### src/rtl/pipe_stage_bank.sv
// pipe_stage_bank: a bank of STAGES inter-stage pipeline registers.
// Each register has a WIDTH-bit payload and a valid bit.
// A stall request freezes every upstream register and bubbles its own register.
// A flush request kills a register.
// Three saturating counters record retired, stalled and flushed cycles.
module pipe_stage_bank #(
  parameter int unsigned STAGES      = 4,
  parameter int unsigned WIDTH       = 64,
  parameter int unsigned BUBBLE_ZERO = 1,
  parameter int unsigned CNT_W       = 16
) (
  input  logic                      clk,
  input  logic                      rst,
  input  logic [STAGES*WIDTH-1:0]   d_in,
  input  logic [STAGES-1:0]         v_in,
  input  logic [STAGES-1:0]         stall_req,
  input  logic [STAGES-1:0]         flush_req,
  input  logic                      cnt_clr,
  output logic [STAGES*WIDTH-1:0]   q_out,
  output logic [STAGES-1:0]         v_out,
  output logic [STAGES-1:0]         frozen,
  output logic                      empty,
  output logic [CNT_W-1:0]          retire_cnt,
  output logic [CNT_W-1:0]          stall_cnt,
  output logic [CNT_W-1:0]          flush_cnt
);

  // Register state. A packed layout lets q_out be a direct view of the registers.
  logic [STAGES-1:0][WIDTH-1:0] q_reg;
  logic [STAGES-1:0]            v_reg;
  logic [STAGES-1:0][WIDTH-1:0] q_next;
  logic [STAGES-1:0]            v_next;
  logic [STAGES-1:0]            bubble;

  logic [CNT_W-1:0] retire_reg;
  logic [CNT_W-1:0] stall_reg;
  logic [CNT_W-1:0] flush_reg;

  // Increment that sticks at all-ones instead of wrapping.
  function automatic logic [CNT_W-1:0] sat_inc(input logic [CNT_W-1:0] c);
    return (&c) ? c : c + CNT_W'(1);
  endfunction

  // The last register has nothing downstream, so it never holds.
  assign frozen[STAGES-1] = 1'b0;

  genvar gi;
  generate
    for (gi = 0; gi < STAGES - 1; gi++) begin : g_frozen
      // A register holds when any stage further downstream is stalling.
      assign frozen[gi] = |stall_req[STAGES-1:gi+1];
    end

    for (gi = 0; gi < STAGES; gi++) begin : g_next
      // Flush beats freeze.
      // A stage's own stall only bubbles the register when nothing downstream froze it.
      assign bubble[gi] = flush_req[gi] | (stall_req[gi] & ~frozen[gi]);

      // A bubble either zeroes the payload or keeps it, depending on BUBBLE_ZERO.
      assign q_next[gi] = bubble[gi] ? ((BUBBLE_ZERO != 0) ? '0 : q_reg[gi])
                        : frozen[gi] ? q_reg[gi]
                        : d_in[gi*WIDTH +: WIDTH];

      assign v_next[gi] = bubble[gi] ? 1'b0
                        : frozen[gi] ? v_reg[gi]
                        : v_in[gi];
    end
  endgenerate

  // All state updates: pipeline registers and performance counters.
  always_ff @(posedge clk) begin
    if (rst) begin
      q_reg      <= '0;
      v_reg      <= '0;
      retire_reg <= '0;
      stall_reg  <= '0;
      flush_reg  <= '0;
    end else begin
      q_reg <= q_next;
      v_reg <= v_next;
      if (cnt_clr) begin
        retire_reg <= '0;
        stall_reg  <= '0;
        flush_reg  <= '0;
      end else begin
        if (v_reg[STAGES-1]) retire_reg <= sat_inc(retire_reg);
        if (|stall_req)      stall_reg  <= sat_inc(stall_reg);
        if (|flush_req)      flush_reg  <= sat_inc(flush_reg);
      end
    end
  end

  assign q_out      = q_reg;
  assign v_out      = v_reg;
  assign empty      = ~|v_reg;
  assign retire_cnt = retire_reg;
  assign stall_cnt  = stall_reg;
  assign flush_cnt  = flush_reg;

endmodule

### config.mk
export PLATFORM = asap7
export DESIGN_NAME = pipe_stage_bank
export DESIGN_NICKNAME = d
export VERILOG_FILES = /design/src/rtl/pipe_stage_bank.sv
export SDC_FILE = /design/constraint.sdc
export NUM_CORES = 1
export LEC_CHECK = 0
export BUFFER_PORTS_ARGS = -buffer_cell BUFx2_ASAP7_75t_R
export CAP_MARGIN = 30
export CORE_MARGIN = 1
export CORE_UTILIZATION = 44
export CORNER = BC
export CTS_BUF_LIST = BUFx4_ASAP7_75t_R
export CTS_CLUSTER_DIAMETER = 50
export DETAILED_ROUTE_END_ITERATION = 8
export GPL_TIMING_DRIVEN = 0
export PLACE_DENSITY = 0.74
export SETUP_SLACK_MARGIN = 15.0
export SLEW_MARGIN = 30
export SYNTH_ARGS = -nofsm -noshare
export SYNTH_HDL_FRONTEND = slang
export SYNTH_SLANG_ARGS = --single-unit
### constraint.sdc
# times in ps, capacitances in fF
create_clock -name clk -period 275 [get_ports clk]
set_clock_uncertainty 10 [all_clocks]
set_input_delay 68.75 -clock clk [delete_from_list [all_inputs] [get_ports clk]]
set_output_delay 68.75 -clock clk [all_outputs]
set_load 0.5 [all_outputs]
==> results of run 1 <==
==> worst max-delay path: stages <==
cell and delay (ps):
BUFx2 17, OR3x1 25, BUFx3 20, BUFx6f 20
BUFx2 17
==> worst min-delay path by stage <==
stage | start | endpoint | slack, ps | cells past startpoint
after floorplan | stall_cnt[15] | stall_cnt[15] | 27 | 1
after global placement | stall_cnt[15] | stall_cnt[15] | 29 | 1
after detailed placement | stall_cnt[15] | stall_cnt[15] | 29 | 1
after CTS | d_in[52] | q_out[52] | 0.0007 | 2
after global routing | d_in[220] | q_out[220] | 1 | 3
final | d_in[220] | q_out[220] | 9 | 3
==> sequential cells by signal, indices dropped and copies added (netlist names) <==
signal and flops:
q_out 256, flush_cnt 16, retire_cnt 16, stall_cnt 16, v_out 4
==> cells in the mapped netlist (14+ instances only) <==
cell type	instances	area share
INVx1	311	0.078
OR4x1	18	0.011
OR3x1	74	0.037
AND3x1	17	0.0085
OA211x2	205	0.14
BUFx2	88	0.037
XNOR2x2	16	0.015
AND2x2	83	0.042
OAI21x1	14	0.0094
DFFHQNx1	308	0.52
NAND2x1	73	0.037
OR2x2	77	0.039
==> metrics by stage <==
step                total power (uW)  hold slack (ps)
floorplan                       2003            27.20
global placement                2166            28.72
detailed placement              2169            29.42
CTS                             3416        0.0007216
global route                    3515            1.457
finish                          3429            8.899
==> per-layer routing <==
metal,up-vias,wire length [um],GRT usage,part of all wire
M1,5770,-,-,-
M2,7413,1642,0.2407,0.32
M3,1301,2189,0.2202,0.43
M4,350,949,0.08819,0.19
M5,2,324,0.05565,0.063
M6,0,1,0,0.00020
M7,-,0,0,0
==> layout make-up <==
class                   count  share of cell area
flip-flops and latches    308              0.3768
plain buffers              89             0.02770
clock inverters             3           0.0007950
repair buffers            710              0.2171
clock buffers              78             0.03339
multi-input cells         628              0.2691
tie cells                   1           0.0001835
well taps                 146             0.01786
inverters                 311             0.05706
==> cell usage in the layout, fill, tap and decap left out <==
cell type,n
AND3x1,17
TIELOx1,1
XNOR2x2,16
AND2x2,83
OR5x1,3
BUFx2,795
INVx3,1
XNOR2x1,1
BUFx4,78
OR2x2,77
NOR2x1,12
OA211x2,205
DFFHQNx1,307
NAND3x1,1
NOR3x1,5
AND4x1,2
OR4x2,4
OR3x2,1
INVx2,2
NAND2x1,73
OR4x1,18
AND5x1,2
OA21x2,4
BUFx6f,1
BUFx3,3
AOI211x1,4
AOI21x1,3
OAI21x1,14
AO21x1,8
DFFHQNx2,1
OR3x1,74
INVx1,311
OR2x6,1
==> repair_timing <==
item / CTS / global route
endpoints found under the hold margin: 70 / 60
setup endpoints to repair: 1 / 2
resized for setup: 3 / 2
hold buffers: 70 / 60
==> power breakdown <==
part | total [uW] | internal (uW) | leakage, uW | switching (uW)
registers | 1760 | 1740 | 0.0506 | 17.5
logic | 400 | 234 | 0.0999 | 167
clock network | 1270 | 671 | 0.00605 | 596
==> cells by family after synthesis <==
group / share of synthesized area
other cells: 0.0002511
xor+xnor: 0.01573
compound gates: 0.1590
simple gates: 0.1936
buf+inv: 0.1159
flops: 0.5155
==> results.toml, run 1 <==
[outcome]
outcome = "finished clean"

[clock_network]
post-cts-setup-buffers = 0
path_clk_slew_ps = 14
htree_levels = 2
numClockSinks = 308
cts-root-buf = "BUFx4"
cts_buffers = 53
clk_path_buf_depth = 3
clk_latency_ps = 73
cts_tree = "built"

[layout]
instances_no_fill = 2274
postLayoutCellArea_um2 = 238.4
finalNetCount = 2373
fillers = 1884
drive_gt1_frac = 0.5977
multi_input_area_um2 = 64.17
regArea_um2 = 89.83
finalCoreUtilization = 0.6087
diodes = 0
area_delta_synth_final_pct = 36.85

[timing]
slew_headroom = 0.8011
tns_ps = 0
rsz0062_at_grt = "false"
layout_setup_ws_ps = 24.73
timing.final.crit_share = 0.9101
worst_pin_slew_ps = 63.65
min_period_ps = 250.3
max_freq_mhz = 3996
slew_violations = 0
setup_viol = 0
hold_violations = 0

[floorplan]
num_rows = 73
die_w_um = 21.90
coreArea_um2 = 391.7
die-area_um2 = 479.5
io-pin-count = 584
die_y_um = 21.90
start_util = 0.4448

[routing]
drt_iter0_markers = 253
first_pass_iters = 4
wl_per_cell_um = 2.246
antenna_left = 0
routed_via_density = 6.524
finalWirelength_um = 5107
drc = 0
vias = 14840

[worst_setup_path]
r2r_cells = 5
crit_type = "primary input to output pin"
endpoint = "frozen[0]"
setup.worst_path.end_class = "output pin"
startpoint_type = "primary input"
arrival_ps = 172
r2r-end = "flush_cnt[0]"
required_ps = 196
r2r_setup_slack_ps = 58
r2r-start = "flush_cnt[3]"
crit_fanout = 19
startpoint = "stall_req[2]"

[synthesis]
synth.distinct_cells = 28
synth_cells = 1338
syn_area_per_cell_um2 = 0.1302
seq_area_frac_synth = 0.5155
async_flop_share = 0
synth_fp_nets = 1609
synth_top_flop_cell = "DFFHQNx1"
yosys_register_bits = 308
yosys_warnings = 1
synth_area_um2 = 174.2

[placed_design]
numPortBuffers = 580
gp_congestion = 0.6094
preCtsSetupSlack_ps = -12.47
dp.cells = 2064
hpwl_um = 3903
placed_area_um2 = 220.8

[global_route]
grt_pass1_wl_um = 7432
grt-ovfl-total = 0
grt_usage = 0.1216
grt_pass1_vias = 13820
grt_start_max_net_pins = 20

[power_and_ir_drop]
power_leakage_uw = 0.1566
ir_worst_vdd_mv = 3.815
p_per_area_mw_per_mm2 = 14380

[run]
maxCapViolCount = 0

[worst_hold_path]
hold_path_class = "primary input to register"
Note: power is estimated with default switching activity, not from simulation.
==> inputs of run 2 (changes only) <==
Clock period 275 ps to 290 ps, I/O delays scaled along.
==> run 2 against run 1 <==
  * Combinational power decreased by 11%
  * Cell count decreased by 2.7%
  * Count of clock-buffer cells in the layout unchanged
  * Die area unchanged
  * Highest routed layer is now M5
  * First-iteration DRC count unchanged
  * Sequential cell count unchanged
==> results.toml, run 2 (synthesized netlist as in run 1, its figures left out) <==
[clock_network]
numClockSinks = 308
cts_buffers = 53
htree_levels = 2
clk_path_buf_depth = 3
cts-root-buf = "BUFx4"
clk_latency_ps = 74
path_clk_slew_ps = 14
cts_tree = "built"

[timing]
min_period_ps = 266.7
setup_viol = 0
slew_violations = 0
fin_hold_ws_ps = 7.722
tns_ps = 0
slew_headroom = 0.8037
rsz0062_at_grt = "false"
timing.final.crit_share = 0.9196
hold_violations = 0
worst_pin_slew_ps = 62.81
max_freq_mhz = 3750

[worst_setup_path]
required_ps = 208
crit_type = "primary input to output pin"
setup.worst_path.end_class = "output pin"
startpoint_type = "primary input"
arrival_ps = 184
crit_fanout = 19

[routing]
routed_via_density = 6.519
drc = 0
finalWirelength_um = 4976
vias = 14420
first_pass_iters = 4
wl_per_cell_um = 2.250
drt_iter0_markers = 253
antenna_left = 0

[layout]
final_common_cell = "BUFx2"
diodes = 0
largest_reg_flops = 256
instances_no_fill = 2212
final_cell_mix = "BUFx2 (734), INVx1 (311), DFFHQNx1 (308)"
area_delta_synth_final_pct = 34.22
drive_gt1_frac = 0.5852
finalNetCount = 2311

[global_route]
grt_start_max_net_pins = 20
grt_pass1_vias = 13800
grt_pass1_wl_um = 7430
grt_usage = 0.1216
grt-ovfl-total = 0

[floorplan]
coreArea_um2 = 391.7
io-pin-count = 584
die-area_um2 = 479.5
start_util = 0.4448
num_rows = 73
die_w_um = 21.90
die_y_um = 21.90

[placed_design]
hpwl_um = 3903
numPortBuffers = 580
gp_congestion = 0.6094
dp.cells = 2064

[power_and_ir_drop]
seqPwrFrac = 0.518
ir_worst_vdd_mv = 3.838
p_sw_uw = 729.7
p_per_area_mw_per_mm2 = 13800
power.share.switching = 0.2261
power.internal_uw = 2497
power_leakage_uw = 0.1537
p_comb_frac = 0.111
clkPwrFrac = 0.371

[worst_hold_path]
hold_path_class = "primary input to register"

[run]
maxCapViolCount = 0

[outcome]
outcome = "finished clean"
-- run 2: changes by cell type in the layout (fill, tap and decap cells not counted) --
cell | before | now
BUFx3 | 3 | 2
DFFHQNx1 | 307 | 308
BUFx2 | 795 | 734
BUFx4f | 0 | 1
DFFHQNx2 | 1 | 0
BUFx6f | 1 | 0
-- run 2: what timing repair did --
action,in CTS,in global routing
endpoints found under the hold margin,65,3
hold buffers,65,3
resized for setup,1,1
setup endpoints to repair,1,1
pin swaps,0,0
cloned,0,0
setup buffers,0,0
-- run 2: final cells by class --
class                   instances  area (um2)
plain buffers                  89       6.561
clock inverters                 3      0.1895
clock buffers                  78       7.961
inverters                     311       13.60
flip-flops and latches        308       89.81
well taps                     146       4.257
repair buffers                648       47.24
fillers                      1935       157.8
multi-input cells             628       64.17
tie cells                       1     0.04374
-- run 2: stage by stage --
step	setup slack (ps)	cell area, um2	utilization	total power [uW]
final	23.31	233.8	0.5970	3227
after global routing	16.82	233.8	0.5970	3311
after CTS	18.02	233.6	0.5964	3238
after detailed placement	-4.968	220.8	0.5636	2057
after global placement	-5.673	220.8	0.5636	2054
after floorplan	34.55	174.2	-	1899
-- run 2: power by group through the flow --
stage                     combinational, uW  clock (uW)  sequential, uW
final                                   358        1200            1670
after global routing                    375        1260            1670
after CTS                               357        1210            1670
after detailed placement                335           0            1720
after global placement                  333           0            1720
after floorplan                         180           0            1720
-- run 2: critical path: stages --
cell and delay, ps:
BUFx2 17, OR3x1 24, BUFx2 23, BUFx4f 24
BUFx2 18
-- run 2: worst paths after layout --
| check | from | to | slack, ps | depth (start not counted) |
|---|---|---|---|---|
| worst max register to register | flush_cnt[3] | flush_cnt[0] | 73 | 5 |
| worst max-delay path | stall_req[2] | frozen[0] | 23 | 5 |
| worst min-delay path | d_in[57] | q_out[57] | 8 | 2 |
| worst min register to register | stall_cnt[15] | stall_cnt[15] | 29 | 1 |
-- run 2: routing by layer --
| metal | global-route usage | part of all wire | wire length (um) |
|---|---|---|---|
| M2 | 0.2400 | 0.33 | 1626 |
| M4 | 0.08884 | 0.19 | 923 |
| M5 | 0.05666 | 0.072 | 359 |
| M7 | 0 | 0 | 0 |
| M6 | 0 | 0 | 0 |
| M3 | 0.2195 | 0.42 | 2067 |
==> inputs of run 3 (changes only) <==
Settings changed: REMOVE_ABC_BUFFERS from default to 1.
==> run 3 against run 2 <==
  * Power down 0.23%
  * Sequential cell count did not move
  * Final area increased by 0.62%
  * Utilization up 0.37 points
  * Via count is the same
  * Hold slack got worse by 1.0 ps
  * Global-route usage is 0.38 points higher
  * Critical path type unchanged
  * Largest cell class unchanged
  * Largest power group unchanged
==> results.toml, run 3 (synthesized netlist as in run 1, its figures left out) <==
[outcome]
outcome = "finished clean"

[run]
maxCapViolCount = 0

[timing]
setup_viol = 0
timing.final.crit_share = 0.9611
hold_violations = 0
fin_hold_ws_ps = 6.714
min_period_ps = 278.7
worst_pin_slew_ps = 84.18
layout_setup_ws_ps = 11.27
slew_violations = 0
max_freq_mhz = 3588
rsz0062_at_grt = "true"
slew_headroom = 0.7369

[floorplan]
io-pin-count = 584
start_util = 0.4448
coreArea_um2 = 391.7
die_y_um = 21.90
die_w_um = 21.90
die-area_um2 = 479.5
num_rows = 73

[placed_design]
gp_congestion = 0.5925
numPortBuffers = 582
hpwl_um = 3813
dp.cells = 1996
preCtsSetupSlack_ps = -103.0

[clock_network]
clk_latency_ps = 75
htree_levels = 2
cts_tree = "built"
cts-root-buf = "BUFx4"
path_clk_slew_ps = 13
cts_buffers = 53
clk_path_buf_depth = 3
numClockSinks = 308

[worst_setup_path]
startpoint_type = "primary input"
r2r_setup_slack_ps = 71
crit_type = "primary input to output pin"
slowest_stage = "OR3x4"
setup.worst_path.end_class = "output pin"
worstPathCellList = "BUFx12f -> OR3x4 -> BUFx16f -> BUFx2"
required_ps = 208
crit_fanout = 68
arrival_ps = 196
cp_top_family = "simple AND/OR/NAND/NOR gates"
cp_num_buf_inv = 3
cp_slowest_stage_delay_ps = 52

[power_and_ir_drop]
p_sw_uw = 742.6
p_comb_frac = 0.118
power_leakage_uw = 0.1579
power.share.switching = 0.2306
power.internal_uw = 2477
p_per_area_mw_per_mm2 = 13680
seqPwrFrac = 0.519
clkPwrFrac = 0.364
ir_worst_vdd_mv = 4.503
finalPower_uw = 3220

[routing]
vias = 14420
m4RoutedLength_um = 966
finalWirelength_um = 5178
antenna_left = 0
first_pass_iters = 4
m2_length_um = 1623
dr_wl_m3_um = 2153
drt_iter0_markers = 405
drc = 0
wl_per_cell_um = 2.389
routed_via_density = 6.654

[global_route]
grt_pass1_wl_um = 7558
grt-ovfl-total = 0
grt_start_max_net_pins = 69
grt_pass1_vias = 13740
grt_usage = 0.1254

[layout]
finalNetCount = 2268
drive_gt1_frac = 0.5779
diodes = 0
instances_no_fill = 2167
regArea_um2 = 89.81
area_delta_synth_final_pct = 35.05
final_common_cell = "BUFx2"
fillers = 1911
largest_reg_flops = 256
final_cell_mix = "BUFx2 (645), INVx1 (310), DFFHQNx1 (308)"
finalCoreUtilization = 0.6007
multi_input_area_um2 = 64.50

[worst_hold_path]
hold_path_class = "primary input to register"
## run 3: cell count changes in the layout (fill, tap and decap cells not counted), sizes merged
cell,delta
BUF,-49
OA21,+1
INV,+3
## run 3: timing repair
action	4_1_cts	5_1_grt
gates cloned	7	2
endpoints found under the hold margin	65	0
endpoints found under the setup margin	135	67
hold buffers	65	0
setup buffers	7	9
gates resized for setup	9	1
pin swaps	1	2
## run 3: power groups by stage
stage                     sequential, uW  combinational (uW)  clock (uW)
after global placement              1720                 357           0
after global routing                1670                 395        1230
after detailed placement            1720                 339           0
after CTS                           1670                 371        1170
after floorplan                     1720                 171           0
final                               1670                 379        1170
## run 3: metrics by stage
stage / instance area [um2] / setup TNS [ps]
floorplan: 167.6 / -40105
detailed placement: 219.1 / -15759
global route: 235.3 / 0
finish: 235.3 / 0
global placement: 214.3 / -132189
CTS: 233.7 / 0
## run 3: metal layers
| layer | part of all wire | GRT usage | vias up |
|---|---|---|---|
| M5 | 0.084 | 0.06354 | 0 |
| M3 | 0.42 | 0.2211 | 1272 |
| M7 | 0 | 0 | - |
| M1 | - | - | 5558 |
| M4 | 0.19 | 0.09877 | 406 |
| M6 | 0 | 0 | 0 |
| M2 | 0.31 | 0.2428 | 7183 |
## run 3: final timing paths
check | start | endpoint | cells after the start
max | stall_req[2] | frozen[0] | 4
min | d_in[57] | q_out[57] | 2
max reg2reg | stall_cnt[1] | stall_cnt[14] | 5
min reg2reg | stall_cnt[15] | stall_cnt[15] | 1
## run 3: layout make-up
| type | instances | share of cell area |
|---|---|---|
| Clock buffer | 73 | 0.03167 |
| Sequential cell | 308 | 0.3817 |
| Tap cell | 146 | 0.01810 |
| Multi-Input combinational cell | 629 | 0.2742 |
| Tie cell | 1 | 0.0001859 |
| Inverter | 311 | 0.05788 |
| Clock inverter | 6 | 0.001611 |
| Timing Repair Buffer | 693 | 0.2347 |
## run 3: worst register-to-register path: stages, from the launching register on
cell      delay [ps]
DFFHQNx1          46
OR4x2             42
OR2x6             25
OR3x2             30
OR5x1             33
OA211x2           26
